This design was run with a modified .lib file in place of the original IHP SG13G2 PDK's. Gate delays, capacitances and power were changed (see the excerpt below), so these are not the results of the original IHP SG13G2. The PDK's .lef, .gds and wire RC files are unchanged.

`src/rtl/a2d_pkg.sv`:
```
// Shared types and helpers for the scanning 8-channel SPI A2D interface.
// Holds the controller state encoding, the pending-request record and the A2D command format.
package a2d_pkg;

  localparam int A2D_CMD_W = 16;

  typedef enum logic [2:0] {
    IDLE,
    CMD,
    GAP,
    READ,
    ACCUM
  } a2d_state_t;

  typedef struct packed {
    logic       vld;
    logic [2:0] chnl;
  } cnv_req_t;

  // Channel select sits in bits [13:11]; the same word is sent for the select and read frames.
  function automatic logic [A2D_CMD_W-1:0] a2d_cmd(input logic [2:0] chnl);
    return {2'b00, chnl, 11'h000};
  endfunction

endpackage

```
`src/rtl/SPI_mstr.sv`:
```
// 16-bit mode-0 SPI master: one frame per wrt pulse, SCLK = clk/8, done pulses once per frame.
// rd_data holds the received word until the next frame starts.
module SPI_mstr
  import a2d_pkg::*;
(
  input  logic                 clk,
  input  logic                 rst_n,
  input  logic                 wrt,
  input  logic [A2D_CMD_W-1:0] cmd,
  output logic                 done,
  output logic [A2D_CMD_W-1:0] rd_data,
  output logic                 SS_n,
  output logic                 SCLK,
  output logic                 MOSI,
  input  logic                 MISO
);

  logic                 active;
  logic [2:0]           div;
  logic [3:0]           bit_cnt;
  logic [A2D_CMD_W-1:0] shft;
  logic                 miso_smpl;

  // SCLK is low for div 0..3 and high for 4..7; MISO is sampled as SCLK rises, shifted as it falls.
  assign SCLK    = active & div[2];
  assign MOSI    = shft[A2D_CMD_W-1];
  assign rd_data = shft;

  // NOTE: every register in a clocked block uses <= so all flops update together at the edge.
  always_ff @(posedge clk or negedge rst_n) begin
    if (!rst_n) begin
      active    <= 1'b0;
      div       <= '0;
      bit_cnt   <= '0;
      shft      <= '0;
      miso_smpl <= 1'b0;
      SS_n      <= 1'b1;
      done      <= 1'b0;
    end else begin
      done <= 1'b0;
      if (wrt && !active) begin
        active  <= 1'b1;
        SS_n    <= 1'b0;
        shft    <= cmd;
        div     <= '0;
        bit_cnt <= '0;
      end else if (active) begin
        div <= div + 3'd1;
        if (div == 3'd3) miso_smpl <= MISO;
        if (div == 3'd7) begin
          shft    <= {shft[A2D_CMD_W-2:0], miso_smpl};
          bit_cnt <= bit_cnt + 4'd1;
          if (bit_cnt == 4'd15) begin
            active <= 1'b0;
            SS_n   <= 1'b1;
            done   <= 1'b1;
          end
        end
      end
    end
  end

endmodule

```
`src/rtl/a2d_scan_intf.sv`:
```
// Multi-channel A2D front end: single or round-robin scan conversions, 2**AVG_LOG2-sample
// averaging, and a per-channel result bank readable combinationally.
module a2d_scan_intf
  import a2d_pkg::*;
#(
  parameter int NUM_CHNL = 8,
  parameter int RES_W    = 12,
  parameter int AVG_LOG2 = 0
) (
  input  logic                clk,
  input  logic                rst_n,
  input  logic                strt_cnv,
  input  logic [2:0]          chnnl,
  input  logic                scan_en,
  input  logic [2:0]          rd_chnl,
  output logic [RES_W-1:0]    rd_res,
  output logic [NUM_CHNL-1:0] bank_vld,
  output logic [RES_W-1:0]    res,
  output logic [2:0]          res_chnl,
  output logic                cnv_cmplt,
  output logic                scan_wrap,
  output logic                busy,
  output logic                a2d_SS_n,
  output logic                SCLK,
  output logic                MOSI,
  input  logic                MISO
);

  localparam int               ACC_W     = RES_W + AVG_LOG2;
  localparam int               CNT_W     = AVG_LOG2 + 1;
  localparam logic [CNT_W-1:0] LAST_SMPL = CNT_W'((1 << AVG_LOG2) - 1);
  localparam logic [2:0]       LAST_CHNL = 3'(NUM_CHNL - 1);

  a2d_state_t           state, nxt_state;
  cnv_req_t             pend;
  logic [2:0]           cur_chnl, scan_ptr, start_chnl;
  logic                 cur_single;
  logic [ACC_W-1:0]     acc, acc_sum;
  logic [CNT_W-1:0]     smpl_cnt;
  logic [RES_W-1:0]     bank [NUM_CHNL];
  logic [RES_W-1:0]     avg_res;
  logic                 wrt, done, wrt_sent;
  logic [A2D_CMD_W-1:0] rd_data;
  logic                 start, start_single, take_pend, last_smpl, finish;

  SPI_mstr u_spi (
    .clk     (clk),
    .rst_n   (rst_n),
    .wrt     (wrt),
    .cmd     (a2d_cmd(cur_chnl)),
    .done    (done),
    .rd_data (rd_data),
    .SS_n    (a2d_SS_n),
    .SCLK    (SCLK),
    .MOSI    (MOSI),
    .MISO    (MISO)
  );

  if (RES_W < A2D_CMD_W) begin : g_rd_unused
    logic unused_rd_hi;
    assign unused_rd_hi = ^rd_data[A2D_CMD_W-1:RES_W];
  end

  // rd_data still holds the READ frame while in ACCUM, so the sample is added straight from it.
  assign acc_sum   = acc + ACC_W'(rd_data[RES_W-1:0]);
  assign avg_res   = RES_W'(acc_sum >> AVG_LOG2);
  assign last_smpl = (smpl_cnt == LAST_SMPL);
  assign busy      = (state != IDLE);

  always_ff @(posedge clk or negedge rst_n) begin
    if (!rst_n) state <= IDLE;
    else        state <= nxt_state;
  end

  // NOTE: every output of this block gets a default first, so no path can infer a latch.
  always_comb begin
    nxt_state    = state;
    wrt          = 1'b0;
    start        = 1'b0;
    start_single = 1'b0;
    start_chnl   = scan_ptr;
    take_pend    = 1'b0;
    finish       = 1'b0;
    case (state)
      IDLE: begin
        if (pend.vld) begin
          start        = 1'b1;
          start_single = 1'b1;
          start_chnl   = pend.chnl;
          take_pend    = 1'b1;
          nxt_state    = CMD;
        end else if (strt_cnv) begin
          start        = 1'b1;
          start_single = 1'b1;
          start_chnl   = chnnl;
          nxt_state    = CMD;
        end else if (scan_en) begin
          start     = 1'b1;
          nxt_state = CMD;
        end
      end
      CMD: begin
        wrt = !wrt_sent;
        if (done) nxt_state = GAP;
      end
      GAP: nxt_state = READ;
      READ: begin
        wrt = !wrt_sent;
        if (done) nxt_state = ACCUM;
      end
      ACCUM: begin
        if (last_smpl) begin
          finish    = 1'b1;
          nxt_state = IDLE;
        end else begin
          nxt_state = CMD;
        end
      end
      default: nxt_state = IDLE;
    endcase
  end

  // NOTE: the bank is a handful of words held in flops, so it is cleared by reset like any other register.
  always_ff @(posedge clk or negedge rst_n) begin
    if (!rst_n) begin
      pend       <= '0;
      wrt_sent   <= 1'b0;
      cur_chnl   <= '0;
      cur_single <= 1'b0;
      scan_ptr   <= '0;
      acc        <= '0;
      smpl_cnt   <= '0;
      res        <= '0;
      res_chnl   <= '0;
      cnv_cmplt  <= 1'b0;
      scan_wrap  <= 1'b0;
      bank_vld   <= '0;
      for (int i = 0; i < NUM_CHNL; i++) bank[i] <= '0;
    end else begin
      cnv_cmplt <= 1'b0;
      scan_wrap <= 1'b0;

      // One request can wait behind a running conversion; any further request is dropped.
      if (take_pend)
        pend <= '0;
      else if (busy && strt_cnv && !pend.vld)
        pend <= '{vld: 1'b1, chnl: chnnl};

      if (done)     wrt_sent <= 1'b0;
      else if (wrt) wrt_sent <= 1'b1;

      if (start) begin
        cur_chnl   <= start_chnl;
        cur_single <= start_single;
        acc        <= '0;
        smpl_cnt   <= '0;
      end else if (state == ACCUM) begin
        acc      <= acc_sum;
        smpl_cnt <= smpl_cnt + CNT_W'(1);
      end

      if (finish) begin
        res       <= avg_res;
        res_chnl  <= cur_chnl;
        cnv_cmplt <= cur_single;
        for (int i = 0; i < NUM_CHNL; i++) begin
          if (cur_chnl == 3'(i)) begin
            bank[i]     <= avg_res;
            bank_vld[i] <= 1'b1;
          end
        end
        if (!cur_single) begin
          scan_wrap <= (scan_ptr == LAST_CHNL);
          scan_ptr  <= (scan_ptr == LAST_CHNL) ? 3'd0 : scan_ptr + 3'd1;
        end
      end
    end
  end

  always_comb begin
    rd_res = '0;
    for (int i = 0; i < NUM_CHNL; i++)
      if (rd_chnl == 3'(i)) rd_res = bank[i];
  end

endmodule

```
`config.mk`:
```
export PLATFORM = ihp-sg13g2
export DESIGN_NAME = a2d_scan_intf
export DESIGN_NICKNAME = d
export VERILOG_FILES = /design/src/rtl/a2d_pkg.sv /design/src/rtl/SPI_mstr.sv /design/src/rtl/a2d_scan_intf.sv
export SDC_FILE = /design/constraint.sdc
export NUM_CORES = 1
export LEC_CHECK = 0
export ABC_CLOCK_PERIOD_IN_PS = 1700
export BUFFER_PORTS_ARGS = -buffer_cell sg13g2_buf_2
export CAP_MARGIN = 15
export CORE_MARGIN = 20
export CORE_UTILIZATION = 35
export DETAILED_ROUTE_END_ITERATION = 8
export GPL_TIMING_DRIVEN = 1
export LIB_FILES = /design/modified/sg13g2_stdcell_typ_1p20V_25C.lib
export PLACE_DENSITY = 0.55
export SLEW_MARGIN = 20
export SYNTH_ARGS = -nofsm -noshare
export SYNTH_HDL_FRONTEND = slang
export SYNTH_SLANG_ARGS = --single-unit
```
`constraint.sdc`:
```
create_clock -name clk -period 1.7 [get_ports clk]
set_input_delay 0.085 -clock clk [delete_from_list [all_inputs] [get_ports clk]]
set_output_delay 0.085 -clock clk [all_outputs]
set_load 0.02 [all_outputs]
```
`ihp-sg13g2_excerpts/config.mk`:
```
# Some lines of ihp-sg13g2/config.mk
# A value set with ?= is a default, which the design's own settings replace.
export DONT_USE_CELLS += \
sg13g2_lgcp_1 \
sg13g2_sighold \
sg13g2_slgcp_1 \
sg13g2_dfrbp_2
export IO_PLACER_V ?= Metal2
export IO_PLACER_H ?= Metal3
export CORE_MARGIN ?= 17.5
export PLACE_DENSITY ?= 0.65
export MIN_ROUTING_LAYER    ?= Metal2
export MAX_ROUTING_LAYER    ?= Metal5
```
`ihp-sg13g2_excerpts/tech.lef`:
```
# Some lines of ihp-sg13g2/lef/sg13g2_tech.lef
LAYER Metal1
  TYPE ROUTING ;
  DIRECTION HORIZONTAL ;
  PITCH 0.42 ;
  WIDTH 0.16 ;
END Metal1
LAYER Metal2
  TYPE ROUTING ;
  DIRECTION VERTICAL ;
  PITCH 0.48 ;
  WIDTH 0.20 ;
END Metal2
LAYER Metal3
  TYPE ROUTING ;
  DIRECTION HORIZONTAL ;
  PITCH 0.42 ;
  WIDTH 0.20 ;
END Metal3
LAYER Metal4
  TYPE ROUTING ;
  DIRECTION VERTICAL ;
  PITCH 0.48 ;
  WIDTH 0.20 ;
END Metal4
LAYER Metal5
  TYPE ROUTING ;
  DIRECTION HORIZONTAL ;
  PITCH 0.42 ;
  WIDTH 0.20 ;
END Metal5
# Some lines of ihp-sg13g2/lef/sg13g2_stdcell.lef
SITE CoreSite
  CLASS CORE ;
  SIZE 0.48 BY 3.78 ;
END CoreSite
```
`ihp-sg13g2_excerpts/setRC.tcl`:
```
# Some lines of ihp-sg13g2/setRC.tcl
# Resistance in kohm and capacitance in pF, per um of wire. Final timing uses extracted values instead.
set_layer_rc -layer Metal2 -resistance 2.53519E-03 -capacitance 1.69121E-04
set_layer_rc -layer Metal3 -resistance 1.54329E-03 -capacitance 1.82832E-04
set_layer_rc -layer Metal4 -resistance 6.31424E-04 -capacitance 1.66454E-04
set_layer_rc -layer Metal5 -resistance 6.84051E-04 -capacitance 8.57431E-05
set_wire_rc -signal -resistance 2.07259E-03 -capacitance 1.73072E-04
set_wire_rc -clock -resistance 2.48603E-03 -capacitance 1.44812E-04
```
`ihp-sg13g2_excerpts/modified/cells.lib`:
```
/* Modified .lib (not the original IHP SG13G2 values) */
/* Excerpt of the modified library that the flow read. Cells: for some kinds of gate, the type with
   the most instances after synthesis of run 1. It also covers part of the worst setup path after
   synthesis of run 1. Delay tables are given for some arcs of that path, cut to the rows and
   columns near its slews and loads. Of an arc's conditions, only those that set its delay on the
   path are kept. The other tables are samples, cut to their first index points. Other cells,
   attributes and tables are omitted. */
/* /design/modified/sg13g2_stdcell_typ_1p20V_25C.lib (modified) */
library (sg13g2_stdcell_typ_1p20V_25C) {
  delay_model : table_lookup;
  capacitive_load_unit (1,pf);
  leakage_power_unit : "1pW";
  time_unit : "1ns";
  voltage_unit : "1V";
  nom_voltage : 1.2;
  power_lut_template (POWER_7x7ds1) {
    variable_1 : input_transition_time;
    variable_2 : total_output_net_capacitance;
  }
  lu_table_template (TIMING_DELAY_7x7ds1) {
    variable_1 : input_net_transition;
    variable_2 : total_output_net_capacitance;
  }
  power_lut_template (passive_POWER_7x1ds1) {
    variable_1 : input_transition_time;
  }
  cell (sg13g2_a21oi_2) {
    area : 14.5152;
    pin (Y) {
      direction : "output";
      function : "!((A1*A2)+B1)";
      timing () {
        related_pin : "B1";
        timing_sense : negative_unate;
        timing_type : combinational;
        when : "(A1 * !A2)";
        cell_fall (TIMING_DELAY_7x7ds1) {
          index_1 ("0.0186, 0.0966");
          index_2 ("0.001, 0.0468, 0.078");
          values ( \
            "0.0170345, 0.0628233, 0.0922412", \
            "0.033543, 0.10199, 0.133975" \
          );
        }
      }
    }
    pin (A1) {
      direction : "input";
      capacitance : 0.0045923;
      rise_capacitance : 0.00454891;
      fall_capacitance : 0.00463569;
    }
    pin (A2) {
      direction : "input";
      capacitance : 0.00480342;
      rise_capacitance : 0.00487537;
      fall_capacitance : 0.00473147;
    }
    pin (B1) {
      direction : "input";
      capacitance : 0.00445569;
      rise_capacitance : 0.0045675;
      fall_capacitance : 0.00434386;
    }
  }
  cell (sg13g2_a22oi_1) {
    area : 10.8486;
    cell_leakage_power : 101.371;
    pin (Y) {
      direction : "output";
      function : "!((A1*A2)+(B1*B2))";
      timing () {
        related_pin : "A2";
        timing_sense : negative_unate;
        timing_type : combinational;
        when : "(A1 * B1)";
        cell_rise (TIMING_DELAY_7x7ds1) {
          index_1 ("0.0186, 0.0966, 0.174");
          index_2 ("0.001, 0.0234");
          values ( \
            "0.0521827, 0.163345", \
            "0.0777216, 0.192058", \
            "0.0937091, 0.216162" \
          );
        }
      }
    }
    pin (A1) {
      direction : "input";
      capacitance : 0.00245185;
      rise_capacitance : 0.00243365;
      fall_capacitance : 0.00247005;
    }
    pin (A2) {
      direction : "input";
      capacitance : 0.0024456;
      rise_capacitance : 0.00248618;
      fall_capacitance : 0.00240502;
    }
    pin (B1) {
      direction : "input";
      capacitance : 0.00239992;
      rise_capacitance : 0.00250829;
      fall_capacitance : 0.00229155;
    }
    pin (B2) {
      direction : "input";
      capacitance : 0.00238216;
      rise_capacitance : 0.00243224;
      fall_capacitance : 0.00233208;
    }
  }
  cell (sg13g2_and2_1) {
    area : 9.072;
    cell_leakage_power : 101.831;
    pin (X) {
      direction : "output";
      function : "(A*B)";
    }
    pin (A) {
      direction : "input";
      capacitance : 0.00183064;
      rise_capacitance : 0.00183195;
      fall_capacitance : 0.00182933;
    }
    pin (B) {
      direction : "input";
      capacitance : 0.00182601;
      rise_capacitance : 0.00186444;
      fall_capacitance : 0.00178757;
    }
  }
  cell (sg13g2_and3_1) {
    area : 12.7008;
    pin (X) {
      direction : "output";
      function : "(A*B*C)";
      timing () {
        related_pin : "C";
        timing_sense : positive_unate;
        timing_type : combinational;
        cell_rise (TIMING_DELAY_7x7ds1) {
          index_1 ("0.0186, 0.0966");
          index_2 ("0.001, 0.0234, 0.039");
          values ( \
            "0.116352, 0.201506, 0.251346", \
            "0.14916, 0.235052, 0.284781" \
          );
        }
      }
    }
    pin (A) {
      direction : "input";
      capacitance : 0.00182572;
      rise_capacitance : 0.00182059;
      fall_capacitance : 0.00183084;
    }
    pin (B) {
      direction : "input";
      capacitance : 0.00181038;
      rise_capacitance : 0.0018407;
      fall_capacitance : 0.00178005;
    }
    pin (C) {
      direction : "input";
      capacitance : 0.00181619;
      rise_capacitance : 0.00185516;
      fall_capacitance : 0.00177721;
    }
  }
  cell (sg13g2_buf_1) {
    area : 7.2576;
    cell_leakage_power : 50.7458;
    pin (X) {
      direction : "output";
      function : "A";
    }
    pin (A) {
      direction : "input";
      capacitance : 0.00178808;
      rise_capacitance : 0.00181126;
      fall_capacitance : 0.0017649;
    }
  }
  cell (sg13g2_buf_4) {
    area : 14.5152;
    pin (X) {
      direction : "output";
      function : "A";
      timing () {
        related_pin : "A";
        timing_sense : positive_unate;
        timing_type : combinational;
        cell_rise (TIMING_DELAY_7x7ds1) {
          index_1 ("0.0186, 0.0966");
          index_2 ("0.001, 0.0936");
          values ( \
            "0.053147, 0.109854", \
            "0.0844215, 0.142015" \
          );
        }
      }
    }
    pin (A) {
      direction : "input";
      capacitance : 0.0029247;
      rise_capacitance : 0.00304877;
      fall_capacitance : 0.00280064;
    }
  }
  cell (sg13g2_dfrbpq_1) {
    area : 48.9888;
    cell_leakage_power : 260.363;
    pin (Q) {
      direction : "output";
      function : "IQ";
      timing () {
        related_pin : "CLK";
        timing_sense : non_unate;
        timing_type : rising_edge;
        cell_rise (TIMING_DELAY_7x7ds1) {
          index_1 ("0.0186, 0.0966, 0.174");
          index_2 ("0.001, 0.0234");
          values ( \
            "0.12505, 0.177245", \
            "0.155106, 0.207762", \
            "0.175642, 0.2282" \
          );
        }
      }
    }
    pin (CLK) {
      direction : "input";
      capacitance : 0.00279738;
      rise_capacitance : 0.00299904;
      fall_capacitance : 0.0025621;
      internal_power () {
        rise_power (passive_POWER_7x1ds1) {
          index_1 ("0.0186, 0.0966");
          values ( \
            "0.0176749, 0.0170568" \
          );
        }
      }
    }
    pin (D) {
      direction : "input";
      capacitance : 0.00143382;
      rise_capacitance : 0.00142363;
      fall_capacitance : 0.00144402;
    }
    pin (RESET_B) {
      direction : "input";
      capacitance : 0.00513753;
      rise_capacitance : 0.00514756;
      fall_capacitance : 0.00512916;
    }
    ff (IQ,IQN) {
      clear : "RESET_B'";
      clocked_on : "CLK";
      next_state : "D";
    }
  }
  cell (sg13g2_inv_1) {
    area : 5.4432;
    cell_leakage_power : 29.6115;
    pin (Y) {
      direction : "output";
      function : "!(A)";
      timing () {
        related_pin : "A";
        timing_sense : negative_unate;
        timing_type : combinational;
        cell_rise (TIMING_DELAY_7x7ds1) {
          index_1 ("0.0186, 0.0966, 0.174");
          index_2 ("0.001, 0.0234");
          values ( \
            "0.0127501, 0.0526361", \
            "0.0246967, 0.078975", \
            "0.0306648, 0.0998386" \
          );
        }
      }
    }
    pin (A) {
      direction : "input";
      capacitance : 0.00260938;
      rise_capacitance : 0.00265647;
      fall_capacitance : 0.0025623;
    }
  }
  cell (sg13g2_mux2_1) {
    area : 18.144;
    cell_leakage_power : 142.877;
    pin (X) {
      direction : "output";
      function : "(!S*A0)+(S*A1)";
      timing () {
        related_pin : "S";
        timing_sense : negative_unate;
        timing_type : combinational;
        when : "(A0 * !A1)";
        cell_fall (TIMING_DELAY_7x7ds1) {
          index_1 ("0.0966, 0.174");
          index_2 ("0.001, 0.0234");
          values ( \
            "0.158233, 0.218957", \
            "0.177805, 0.238421" \
          );
        }
      }
      internal_power () {
        related_pin : "S";
        rise_power (POWER_7x7ds1) {
          index_1 ("0.0186, 0.0966, 0.174");
          index_2 ("0.001, 0.0234");
          values ( \
            "0.0141598, 0.0147535", \
            "0.0140173, 0.0145809", \
            "0.0139686, 0.0144218" \
          );
        }
      }
    }
    pin (A0) {
      direction : "input";
      capacitance : 0.00194638;
      rise_capacitance : 0.00197611;
      fall_capacitance : 0.00191666;
    }
    pin (A1) {
      direction : "input";
      capacitance : 0.00201923;
      rise_capacitance : 0.00204883;
      fall_capacitance : 0.00198962;
    }
    pin (S) {
      direction : "input";
      capacitance : 0.00353522;
      rise_capacitance : 0.00356761;
      fall_capacitance : 0.00350282;
    }
  }
  cell (sg13g2_nand2_1) {
    area : 7.2576;
    cell_leakage_power : 58.4968;
    pin (Y) {
      direction : "output";
      function : "!(A*B)";
      timing () {
        related_pin : "A";
        timing_sense : negative_unate;
        timing_type : combinational;
        cell_rise (TIMING_DELAY_7x7ds1) {
          index_1 ("0.0186, 0.0966, 0.174");
          index_2 ("0.001, 0.0234");
          values ( \
            "0.0215821, 0.0825173", \
            "0.0415203, 0.123037", \
            "0.0514703, 0.155143" \
          );
        }
      }
    }
    pin (A) {
      direction : "input";
      capacitance : 0.00239532;
      rise_capacitance : 0.00242994;
      fall_capacitance : 0.0023607;
    }
    pin (B) {
      direction : "input";
      capacitance : 0.00247184;
      rise_capacitance : 0.0025697;
      fall_capacitance : 0.00237397;
    }
  }
  cell (sg13g2_nor2_1) {
    area : 7.2576;
    cell_leakage_power : 61.3634;
    pin (Y) {
      direction : "output";
      function : "!(A+B)";
      timing () {
        related_pin : "A";
        timing_sense : negative_unate;
        timing_type : combinational;
        cell_rise (TIMING_DELAY_7x7ds1) {
          index_1 ("0.0186, 0.0966, 0.174");
          index_2 ("0.001, 0.0234, 0.039");
          values ( \
            "0.0310414, 0.127959, 0.194395", \
            "0.0485518, 0.15099, 0.21765", \
            "0.0580663, 0.171085, 0.238595" \
          );
        }
      }
    }
    pin (A) {
      direction : "input";
      capacitance : 0.00291905;
      rise_capacitance : 0.00289169;
      fall_capacitance : 0.00294641;
    }
    pin (B) {
      direction : "input";
      capacitance : 0.0028023;
      rise_capacitance : 0.00287306;
      fall_capacitance : 0.00273153;
    }
  }
  cell (sg13g2_o21ai_1) {
    area : 9.072;
    cell_leakage_power : 68.3856;
    pin (Y) {
      direction : "output";
      function : "!((A1+A2)*B1)";
      timing () {
        related_pin : "A1";
        timing_sense : negative_unate;
        timing_type : combinational;
        cell_fall (TIMING_DELAY_7x7ds1) {
          index_1 ("0.0186, 0.0966");
          index_2 ("0.001, 0.0234");
          values ( \
            "0.0551478, 0.168247", \
            "0.0871225, 0.2101" \
          );
        }
      }
      internal_power () {
        related_pin : "B1";
        rise_power (POWER_7x7ds1) {
          index_1 ("0.0186, 0.0966");
          index_2 ("0.001, 0.0234, 0.039");
          values ( \
            "0.00243386, 0.00317192, 0.00316097", \
            "0.00221345, 0.00283272, 0.00288872" \
          );
        }
      }
    }
    pin (A1) {
      direction : "input";
      capacitance : 0.00310183;
      rise_capacitance : 0.00318705;
      fall_capacitance : 0.00301661;
    }
    pin (A2) {
      direction : "input";
      capacitance : 0.00307335;
      rise_capacitance : 0.00324534;
      fall_capacitance : 0.00290137;
    }
    pin (B1) {
      direction : "input";
      capacitance : 0.00295286;
      rise_capacitance : 0.00303565;
      fall_capacitance : 0.00287007;
    }
  }
  cell (sg13g2_or2_1) {
    area : 9.072;
    cell_leakage_power : 72.3838;
    pin (X) {
      direction : "output";
      function : "(A+B)";
      timing () {
        related_pin : "A";
        timing_sense : positive_unate;
        timing_type : combinational;
        cell_rise (TIMING_DELAY_7x7ds1) {
          index_1 ("0.0186, 0.0966, 0.174");
          index_2 ("0.001, 0.0234");
          values ( \
            "0.0400204, 0.0868621", \
            "0.0664066, 0.11362", \
            "0.0834229, 0.131253" \
          );
        }
      }
    }
    pin (A) {
      direction : "input";
      capacitance : 0.00224656;
      rise_capacitance : 0.00223796;
      fall_capacitance : 0.00225515;
    }
    pin (B) {
      direction : "input";
      capacitance : 0.00209038;
      rise_capacitance : 0.00213755;
      fall_capacitance : 0.0020432;
    }
  }
  cell (sg13g2_xnor2_1) {
    area : 14.5152;
    cell_leakage_power : 85.6975;
    pin (Y) {
      direction : "output";
      function : "!(A^B)";
      timing () {
        related_pin : "A";
        timing_sense : non_unate;
        timing_type : combinational;
        cell_rise (TIMING_DELAY_7x7ds1) {
          index_1 ("0.0186, 0.0966");
          index_2 ("0.001, 0.0234, 0.039");
          values ( \
            "0.0462367, 0.158453, 0.234895", \
            "0.0696471, 0.185796, 0.262547" \
          );
        }
      }
    }
    pin (A) {
      direction : "input";
      capacitance : 0.00489096;
      rise_capacitance : 0.00491983;
      fall_capacitance : 0.00486208;
    }
    pin (B) {
      direction : "input";
      capacitance : 0.00442683;
      rise_capacitance : 0.00444536;
      fall_capacitance : 0.0044083;
    }
  }
}
```
# results with the modified .lib
* Cells and area after synthesis of run 1, for the excerpt's cell types
Cells by type:
- dfrbpq_1 | count 176, area 8622.0 µm²
- mux2_1 | count 79, area 1433.4 µm²
- o21ai_1 | count 77, area 698.5 µm²
- buf_1 | count 74, area 537.1 µm²
- nand2_1 | count 68, area 493.5 µm²
- nor2_1 | count 65, area 471.7 µm²
- inv_1 | count 41, area 223.2 µm²
- a22oi_1 | count 40, area 433.9 µm²
- and2_1 | count 24, area 217.7 µm²
- xnor2_1 | count 23, area 333.8 µm²
- or2_1 | count 12, area 108.9 µm²
- buf_4 | count 3, area 43.5 µm²
- and3_1 | count 3, area 38.1 µm²
- a21oi_2 | count 1, area 14.5 µm²
- other types (15) | count 167, area 1894.2 µm²
- total | count 853, area 15564.2 µm²

* Cell delays on the worst setup path before layout of run 1
Ideal clock, no wire load.
Launch: kind reg-to-reg, launch clock arrival 0.0000 ns
Arcs:
- dfrbpq_1 | arc CLK -> Q, edges rise -> rise, input slew 0.0000 ns, load 0.0030 pF, arc delay 0.1226 ns, output arrival 0.1226 ns
- buf_4 | arc A -> X, edges rise -> rise, input slew 0.0200 ns, load 0.0174 pF, arc delay 0.0637 ns, output arrival 0.1864 ns
- and3_1 | arc C -> X, edges rise -> rise, input slew 0.0260 ns, load 0.0067 pF, arc delay 0.1412 ns, output arrival 0.3275 ns
- a21oi_2 | arc B1 -> Y, edges rise -> fall, input slew 0.0524 ns, load 0.0071 pF, arc delay 0.0316 ns, output arrival 0.3591 ns
- a22oi_1 | arc A2 -> Y, edges fall -> rise, input slew 0.0405 ns, load 0.0030 pF, arc delay 0.0696 ns, output arrival 0.4287 ns
- buf_4 | arc A -> X, edges rise -> rise, input slew 0.0607 ns, load 0.0157 pF, arc delay 0.0791 ns, output arrival 0.5078 ns
- o21ai_1 | arc A1 -> Y, edges rise -> fall, input slew 0.0260 ns, load 0.0069 pF, arc delay 0.0884 ns, output arrival 0.5962 ns
- a21oi_1 | arc A1 -> Y, edges fall -> rise, input slew 0.0735 ns, load 0.0137 pF, arc delay 0.1209 ns, output arrival 0.7171 ns
- mux2_1 | arc S -> X, edges rise -> fall, input slew 0.1213 ns, load 0.0049 pF, arc delay 0.1750 ns, output arrival 0.8921 ns
- a21o_1 | arc A2 -> X, edges fall -> fall, input slew 0.0375 ns, load 0.0022 pF, arc delay 0.0948 ns, output arrival 0.9869 ns
- a21o_1 | arc A2 -> X, edges fall -> fall, input slew 0.0218 ns, load 0.0014 pF, arc delay 0.0876 ns, output arrival 1.0745 ns
At the end point: data arrival time 1.0745 ns, required time 1.6059 ns, setup slack 0.5314 ns

# results with the modified .lib
==> out/results.tsv, run 1 <==
metric	value	unit
status	complete, but fails checks	
violated checks	fanout limit	
Root Driver	buf_8	
slowest library cell on the worst path	o21ai_1	
pins over their fanout limit	1	
CP Data Required Time	1.85	ns
top_reg_cell synth	dfrbpq_1	
drt pass-1 iters	4	
skew final	0.00517	ns
Placement Cell Area	16200	sq um
most common cell in the netlist	dfrbpq_1	
worst slew margin relative to its limit	83.6	%
Commonest cells post-synth	dfrbpq_1 (176), mux2_1 (79), o21ai_1 (77), buf_1 (74), nand2_1 (68)	
Finish-stage setup viols	0	
FP Rows	55	
Die ar.	62900	sq um
# clock sinks	176	
Num CTS Buffers	49	
CP max FO	8	
cts repair resizes	0	
post-CTS setup buffers	0	
largest net degree at the start of global routing	17	
IO Port Bufs	51	
Initial Util	35.5	%
Worst Setup End Kind	register	
DRT antenna net count	0	
Cell variety after synth	29	
crit path kind	reg2reg	
final setup TNS	0	ns
wire length on Metal2	15800	microns
Mapped Area	15600	sq um
Initial DRC Count	219	
unrepaired setup endpoints after global routing	no	
GR Util All Layers	6.48	%
vias in the first global route	6868	
Well Taps	0	
PD cells	777	nW/um^2
filler instances	2656	
syn nets	864	
Metal3 wire length	13900	microns
Vias	6340	
Hold Vio Cnt, Final	0	
Cells after Synth	853	
Worst Setup Start Kind	register	
cell taking the most area after synthesis	dfrbpq_1	
worst hold slack	0.0288	ns
top-area cell type share of the netlist area	55.4	%
DRT Wirelength	30100	microns
highest cell delay on the worst timing path	0.24	ns
Die X	251	microns
routed wire length per instance	30.2	microns
syn avg cell area	18.2	sq um
synth top area cells	dfrbpq_1 (55%), mux2_1 (9.2%), o21ai_1 (4.5%), buf_1 (3.5%), nand2_1 (3.2%)	
pins over their slew limit	0	
sequential share of the synthesized area	55.4	%
later-pin clock latency in the skew report	0.24	ns
Area Growth Syn to Fin	15.3	%
clock slew seen by the registers of the worst setup and hold paths	0.02	ns
Final Wtd Congestion	0.483	
Die Ht	251	microns
WP buf/inv	1	
initial antenna violation count	0	
# diodes	0	
post-synthesis register bit count	176	
DR vias/cell	6.37	
grt total ovfl	0	
H-tree depth	5	
Reg area	8620	sq um
period utilisation layout	84.9	%
min Tclk post-route	1.44	ns
Top delay family on crit path	compound AO/OA/AOI/OAI gates	
worst min path class	in2reg	
Clock Tree Buf Depth	3	
DRC	0	
layout cell share with drive strength beyond 1	12.1	%
VDD IR max	0.00842	V
io pins	52	
worst path cell trace	a21o_1, a21oi_2, a22oi_1, o21ai_1, nand3b_1, and3_1, nor3_2, buf_1, mux2_1	
core area	43800	sq um
Leak	0.887	uW
first-pass GRT wire length	47100	microns
synth warn	1	
fin nets	992	
multi-input logic area	6120	sq um
hpwl dp	22400	microns
Metal4 WL	366	microns
CTS tree	done	
CP arrival	1.59	ns
max_cap viols	0	
Fmax	693	MHz
Slew @ Worst Pin	0.412	ns
Design Area, Final	17900	sq um
flip-flops by register name (all words and copies together) (netlist names), 3 cells and up:
signal,count
bank_vld,8
u_spi.rd_data,16
scan_ptr,3
res_chnl,3
u_spi.bit_cnt,4
state,3
cur_chnl,3
bank,96
res,12
u_spi.div,3
pend,4
acc,12
report_power, final:
part | switching [uW] | total, uW | internal (uW)
logic | 169 | 283 | 113
registers | 13.9 | 8930 | 8910
clock network | 1300 | 4730 | 3430
worst reg2reg max path, delay by kind of cell (launching register included):
| family | cells | stage delay [ns] |
|---|---|---|
| mux | 1 | 0.12 |
| flops | 1 | 0.18 |
| simple gates | 3 | 0.39 |
| buf+inv | 1 | 0.11 |
| compound gates | 4 | 0.56 |
layer usage:
metal | GRT usage, % | up-vias | share of wire, %
Metal3 | 10.9 | 64 | 46
Metal2 | 15.3 | 2928 | 52
Metal1 | - | 3348 | -
Metal4 | 0.167 | 0 | 1.2
Metal5 | 0 | - | 0
layout by cell type, fill, tap and decap left out, drive strengths merged, types with 23 or more instances in the layout:
| master | synthesis | routed |
|---|---|---|
| nand2 | 68 | 68 |
| nor2 | 65 | 65 |
| and2 | 24 | 24 |
| inv | 41 | 41 |
| mux2 | 79 | 79 |
| a22oi | 40 | 40 |
| xnor2 | 23 | 23 |
| dfrbpq | 176 | 176 |
| a21oi | 40 | 40 |
| o21ai | 77 | 77 |
| buf | 79 | 220 |
| nand2b | 23 | 23 |
final cells by class:
class,instances,share of cell area [%]
clock buffer,65,9.68
inverter,41,1.24
multi-input combinational,557,34.1
sequential,176,48.1
timing repair buffer,156,6.90
per-stage QoR:
stage / utilization, % / cells / total power, uW / setup WS (ns)
floorplan: - / 853 / 9130 / 0.531
global placement: 37.0 / 929 / 9270 / 0.342
detailed placement: 37.0 / 929 / 9270 / 0.294
CTS: 41.0 / 995 / 14000 / 0.282
global route: 41.0 / 995 / 14200 / 0.0722
finish: 41.0 / 995 / 13900 / 0.256
path summary, 6_finish.rpt:
kind,from,to,slack [ns],depth (start not counted)
worst max-delay path,u_spi.rd_data[0],bank[80],0.26,9
worst min register to register,scan_ptr[2],scan_ptr[2],0.22,1
worst max register to register,u_spi.rd_data[0],bank[80],0.26,9
max in group asynchronous,rst_n,bank[24],1.13,4
min in group asynchronous,rst_n,acc[1],0.12,2
worst min-delay path,chnnl[0],pend[0],0.03,3
kinds of logic after synthesis:
group	count (synthesis)	share of synthesized area (%)
buf+inv	120	5.28
flops	176	55.4
simple gates	258	13.8
compound gates	183	12.0
xor+xnor	31	2.89
mux	85	10.7
repair_timing:
action                     CTS  global route
setup endpoints to repair    0             0
hold endpoints to repair     1             0
hold buffers                 1             0
(Power assumes the default switching activity.)
==> run 2: changes to the inputs <==
--- a/config.mk
+++ b/config.mk
@@ -5,7 +5,8 @@
 export SDC_FILE = /design/constraint.sdc
 export NUM_CORES = 1
 export LEC_CHECK = 0
-export ABC_CLOCK_PERIOD_IN_PS = 1700
+export ABC_AREA = 1
+export ABC_CLOCK_PERIOD_IN_PS = 1350
 export BUFFER_PORTS_ARGS = -buffer_cell sg13g2_buf_2
 export CAP_MARGIN = 15
 export CORE_MARGIN = 20
==> constraint.sdc (replaced) <==
create_clock -name clk -period 1.35 [get_ports clk]
set_input_delay 0.0675 -clock clk [delete_from_list [all_inputs] [get_ports clk]]
set_output_delay 0.0675 -clock clk [all_outputs]
set_load 0.02 [all_outputs]
# results with the modified .lib
==> out/results.tsv, run 2 <==
metric	value	unit
status	complete, but fails checks	
violated checks	fanout limit	
largest net degree at the start of global routing	17	
worst slew margin relative to its limit	88.4	%
drt pass-1 iters	4	
hpwl dp	20500	microns
pins over their fanout limit	1	
Core Util, Final	42.8	%
synth warn	1	
Num CTS Buffers	49	
commonest non-fill, non-tap cells in the layout	dfrbpq_1 (176), nor2_1 (158), inv_1 (103)	
Commonest cells post-synth	dfrbpq_1 (176), nor2_1 (158), inv_1 (103), a21oi_1 (94), a22oi_1 (79)	
min Tclk post-route	1.23	ns
Worst Setup Start Kind	register	
Fmax	813	MHz
commonest non-fill, non-tap cell in the layout	dfrbpq_1	
worst min path class	in2async	
CP arrival	1.37	ns
wire length on Metal2	14100	microns
sequential share of the synthesized area	60.5	%
DRC	0	
filler instances	2392	
PD cells	1020	nW/um^2
post-synthesis register bit count	176	
Initial Util	36.0	%
top-area cell type share of the netlist area	60.5	%
Slew @ Worst Pin	0.290	ns
Die Ht	242	microns
GR Util All Layers	6.39	%
total power	17400	uW
H-tree depth	5	
syn nets	821	
Root Driver	buf_8	
Die X	242	microns
IO Port Bufs	51	
period utilisation layout	91.1	%
Initial DRC Count	251	
Placement Cell Area	15200	sq um
worst hold slack	0.0388	ns
Leak	0.780	uW
initial antenna violation count	0	
core area	39600	sq um
cell taking the most area after synthesis	dfrbpq_1	
top_reg_cell synth	dfrbpq_1	
DRT antenna net count	0	
synth top area cells	dfrbpq_1 (60%), nor2_1 (8.0%), a22oi_1 (6.0%), a21oi_1 (6.0%), inv_1 (3.9%)	
io pins	52	
Biggest register	bank	
max_cap viols	0	
most common cell in the netlist	dfrbpq_1	
CTS tree	done	
first-pass GRT wire length	43500	microns
DR vias/cell	6.15	
Worst Setup End Kind	register	
R2R cell count	13	
VDD IR max	0.0266	V
crit path kind	reg2reg	
unrepaired setup endpoints after global routing	no	
pins over their slew limit	0	
Design Area, Final	17000	sq um
clock slew seen by the registers of the worst setup and hold paths	0.02	ns
DRT Wirelength	27500	microns
routed wire length per instance	27.8	microns
FP Rows	52	
Metal4 WL	494	microns
grt total ovfl	0	
CP max FO	8	
later-pin clock latency in the skew report	0.25	ns
syn avg cell area	17.6	sq um
max FFs per register	96	
Finish-stage setup viols	0	
Final Wtd Congestion	0.479	
Vias	6089	
skew final	0.00574	ns
Area Growth Syn to Fin	19.0	%
# diodes	0	
# clock sinks	176	
Clock Tree Buf Depth	3	
layout cell share with drive strength beyond 1	16.6	%
CP Data Required Time	1.49	ns
Hold Vio Cnt, Final	0	
Well Taps	0	
Metal3 wire length	12900	microns
fin nets	987	
Die ar.	58500	sq um
final setup TNS	0	ns
vias in the first global route	6541	
Cell variety after synth	28	
Mapped Area	14300	sq um
Cells after Synth	810	
[run 2: changes by cell type in the layout (fill, tap and decap cells not counted), sizes merged, moves of 11 or more]
cell,before,now
nor3,19,30
nand2,68,19
or2,12,1
a221oi,18,2
a21oi,40,98
a22oi,40,79
inv,41,104
nand3,20,2
mux2,79,27
nor2,65,170
xnor2,23,4
and2,24,6
o21ai,77,8
nand2b,23,1
[run 2: per-layer routing]
metal,global-route usage (%),vias to the layer above,share of wire (%)
Metal1,-,3214,-
Metal2,15.2,2805,51
Metal3,10.8,70,47
Metal4,0.0373,0,1.8
Metal5,0,-,0
[run 2: kinds of logic after synthesis]
kind of cell    count (synthesis)  synth area share (%)
compound gates                191                  13.5
xor+xnor                        8                 0.814
flops                         176                  60.5
mux                            27                  3.44
buf+inv                       144                  6.15
simple gates                  264                  15.7
[run 2: timing repair]
| item | 4_1_cts | 5_1_grt |
|---|---|---|
| setup endpoints to repair | 0 | 1 |
| gates resized for setup | 0 | 1 |
| endpoints found under the hold margin | 7 | 0 |
| setup buffers | 0 | 0 |
| hold buffers | 5 | 0 |
[run 2: where the power goes]
group | total (uW) | switching, uW | internal [uW]
clock network | 5900 | 1590 | 4320
registers | 11300 | 10.1 | 11300
logic | 204 | 138 | 66.1
total | 17400 | 1730 | 15700
[run 2: per-stage QoR]
stage	setup WS, ns	instances
floorplan	0.352	810
global placement	0.121	920
detailed placement	0.111	920
CTS	0.0942	990
global route	0.00772	990
finish	0.120	990
[run 2: critical path: stages, from the launching register on]
cell,delay (ns)
dfrbpq_1,0.17
xor2_1,0.12
nor2b_2,0.10
nor2b_2,0.03
nor2b_2,0.05
nor3_2,0.04
nor3_2,0.07
nor2b_2,0.04
nor3_2,0.05
nor2b_2,0.03
nor2_1,0.05
xnor2_1,0.16
buf_1,0.15
a21oi_1,0.07
[run 2: final timing paths]
path / startpoint / to / slack (ns)
min reg2reg: bank_vld[0] / bank_vld[0] / 0.22
min: rst_n / bank[19] / 0.04
max reg2reg: u_spi.rd_data[2] / bank[33] / 0.12
max: u_spi.rd_data[2] / bank[33] / 0.12
max in group asynchronous: rst_n / bank[63] / 0.81
min in group clk: scan_en / state[2] / 0.09
[run 2: cell type report]
cell class	count	area, sq um	share of cell area (%)
inverters	104	568	3.35
clock buffers	65	1740	10.2
repair buffers	155	1290	7.58
flip-flops and latches	176	8620	50.8
multi-input cells	490	4760	28.1
==> run 3: changes to the inputs <==
--- a/config.mk
+++ b/config.mk
@@ -6,7 +6,7 @@
 export NUM_CORES = 1
 export LEC_CHECK = 0
 export ABC_AREA = 1
-export ABC_CLOCK_PERIOD_IN_PS = 1350
+export ABC_CLOCK_PERIOD_IN_PS = 1200
 export BUFFER_PORTS_ARGS = -buffer_cell sg13g2_buf_2
 export CAP_MARGIN = 15
 export CORE_MARGIN = 20
@@ -14,6 +14,7 @@
 export DETAILED_ROUTE_END_ITERATION = 8
 export GPL_TIMING_DRIVEN = 1
 export LIB_FILES = /design/modified/sg13g2_stdcell_typ_1p20V_25C.lib
+export MAX_ROUTING_LAYER = Metal4
 export PLACE_DENSITY = 0.55
 export SLEW_MARGIN = 20
 export SYNTH_ARGS = -nofsm -noshare
==> constraint.sdc (replaced) <==
create_clock -name clk -period 1.2 [get_ports clk]
set_input_delay 0.06 -clock clk [delete_from_list [all_inputs] [get_ports clk]]
set_output_delay 0.06 -clock clk [all_outputs]
set_load 0.02 [all_outputs]
# results with the modified .lib
==> out/results.tsv, run 3 (synthesized netlist as in run 2, its figures left out) <==
metric	value	unit
Clock Tree Buf Depth	3	
Worst path most repeated cell	nor2_2	
slowest library cell on the worst path	dfrbpq_2	
IO Port Bufs	51	
pins over their slew limit	0	
violated checks	fanout limit	
io pins	52	
later-pin clock latency in the skew report	0.25	ns
max_cap viols	0	
DRT antenna net count	0	
layout cell share with drive strength beyond 1	19.0	%
max FFs per register	96	
# clock sinks	176	
DR vias/cell	6.03	
min Tclk post-route	1.16	ns
period utilisation layout	96.3	%
Area Growth Syn to Fin	20.5	%
commonest non-fill, non-tap cells in the layout	dfrbpq_1 (174), nor2_1 (157), inv_1 (103)	
first-pass GRT wire length	43000	microns
initial antenna violation count	0	
Biggest register	bank	
# diodes	0	
largest net degree at the start of global routing	17	
CTS tree	done	
grt total ovfl	0	
Die X	242	microns
DRC	0	
Finish-stage setup viols	0	
Reg2Reg Capture Point	bank[22]	
final setup TNS	0	ns
Slew @ Worst Pin	0.319	ns
Worst Setup Start Kind	register	
wire length on Metal2	14300	microns
unrepaired setup endpoints after global routing	yes	
worst slew margin relative to its limit	87.3	%
worst hold slack	0.0774	ns
fin nets	1006	
status	complete, but fails checks	
FP Rows	52	
hpwl dp	20000	microns
clock slew seen by the registers of the worst setup and hold paths	0.02	ns
core area	39600	sq um
skew final	0.0108	ns
CP Data Required Time	1.34	ns
Well Taps	0	
Initial DRC Count	238	
Highest Signal Layer	Metal4	
Die Ht	242	microns
pins over their fanout limit	1	
R2R cell count	15	
drt pass-1 iters	4	
PD cells	1140	nW/um^2
Reg2Reg Setup Slack	0.04	ns
VDD IR max	0.0222	V
CP arrival	1.30	ns
Worst Setup End Kind	register	
Root Driver	buf_8	
GR Util All Layers	8.79	%
routed wire length per instance	27.1	microns
Hold Vio Cnt, Final	0	
Metal4 WL	228	microns
Die ar.	58500	sq um
DRT Wirelength	27400	microns
worst min path class	in2reg	
CP max FO	8	
crit path kind	reg2reg	
hold depth	5	
Crit Reg-Reg Startpoint	u_spi.rd_data[2]	
H-tree depth	5	
Final Wtd Congestion	0.587	
min-delay src	scan_en	
commonest non-fill, non-tap cell in the layout	dfrbpq_1	
Hold EP	state[2]	
highest cell delay on the worst timing path	0.15	ns
vias in the first global route	6567	
Leak	0.774	uW
worst path cell trace	xor2_1, nor2b_2, nor2b_2, nor2b_2, nor3_2, nor3_2, nor2_1, inv_2, a21oi_2, nor2_2, a21oi_2, nor2_2, nor2_2, nor2_2, a21oi_1	
Num CTS Buffers	49	
Fmax	866	MHz
Metal3 wire length	12900	microns
Initial Util	36.0	%
Vias	6089	
-- run 3: cell count changes in the layout (fill, tap and decap cells not counted) --
cell / delta
buf_2: +22
buf_1: -4
a21oi_1: -3
a21oi_2: +3
dfrbpq_1: -2
dfrbpq_2: +2
dlygate4sd3_1: +1
nor2_1: -1
nor2_2: +1
-- run 3: how the worst max path moves through the flow --
stage | startpoint | end | slack, ns | cells past startpoint
after global routing | u_spi.rd_data[2] | bank[95] | -0.06 | 16
final | u_spi.rd_data[2] | bank[22] | 0.04 | 15
after floorplan | u_spi.rd_data[2] | bank[11] | 0.20 | 15
after CTS | u_spi.rd_data[2] | bank[95] | 0.01 | 16
after detailed placement | u_spi.rd_data[2] | bank[83] | 0.02 | 16
after global placement | u_spi.rd_data[2] | bank[83] | 0.04 | 16
-- run 3: final cells by class --
class,count,area (sq um)
clock buffers,65,1740
fillers,2381,22400
inverters,104,568
multi-input cells,490,4780
flip-flops and latches,176,8630
repair buffers,174,1470
-- run 3: what timing repair did --
action                                  in CTS  in global routing
setup buffers                                0                 14
resized for setup                            0                 13
endpoints found under the hold margin        7                  0
endpoints found under the setup margin       0                 48
hold buffers                                 6                  0
-- run 3: power by group --
group / switching [uW] / total (uW) / internal, uW
logic: 156 / 236 / 79.3
registers: 10.1 / 12700 / 12700
clock network: 1790 / 6650 / 4860
total: 1960 / 19600 / 17600
-- run 3: metal layers --
metal	GRT usage, %	up-vias
Metal5	-	-
Metal4	0.0598	0
Metal3	10.9	47
Metal2	14.8	2797
Metal1	-	3245
-- run 3: per-stage QoR --
stage	cell area [sq um]	power, uW	setup WS (ns)	util, %	instances
after floorplan	14300	12800	0.202	-	810
after global placement	15200	13000	0.0377	38.4	924
after detailed placement	15200	13000	0.0181	38.4	924
after CTS	17000	19700	0.0145	43.0	995
after global routing	17200	19900	-0.0622	43.4	1009
final	17200	19600	0.0449	43.4	1009
-- run 3: worst max-delay path: cells and delay by family (launching register included) --
family                 cells  cell delay (ns)
AND/OR/NAND/NOR           10             0.60
AO/OA/AOI/OAI              3             0.19
flip-flops                 1             0.15
XOR/XNOR                   1             0.11
buffers and inverters      1             0.02
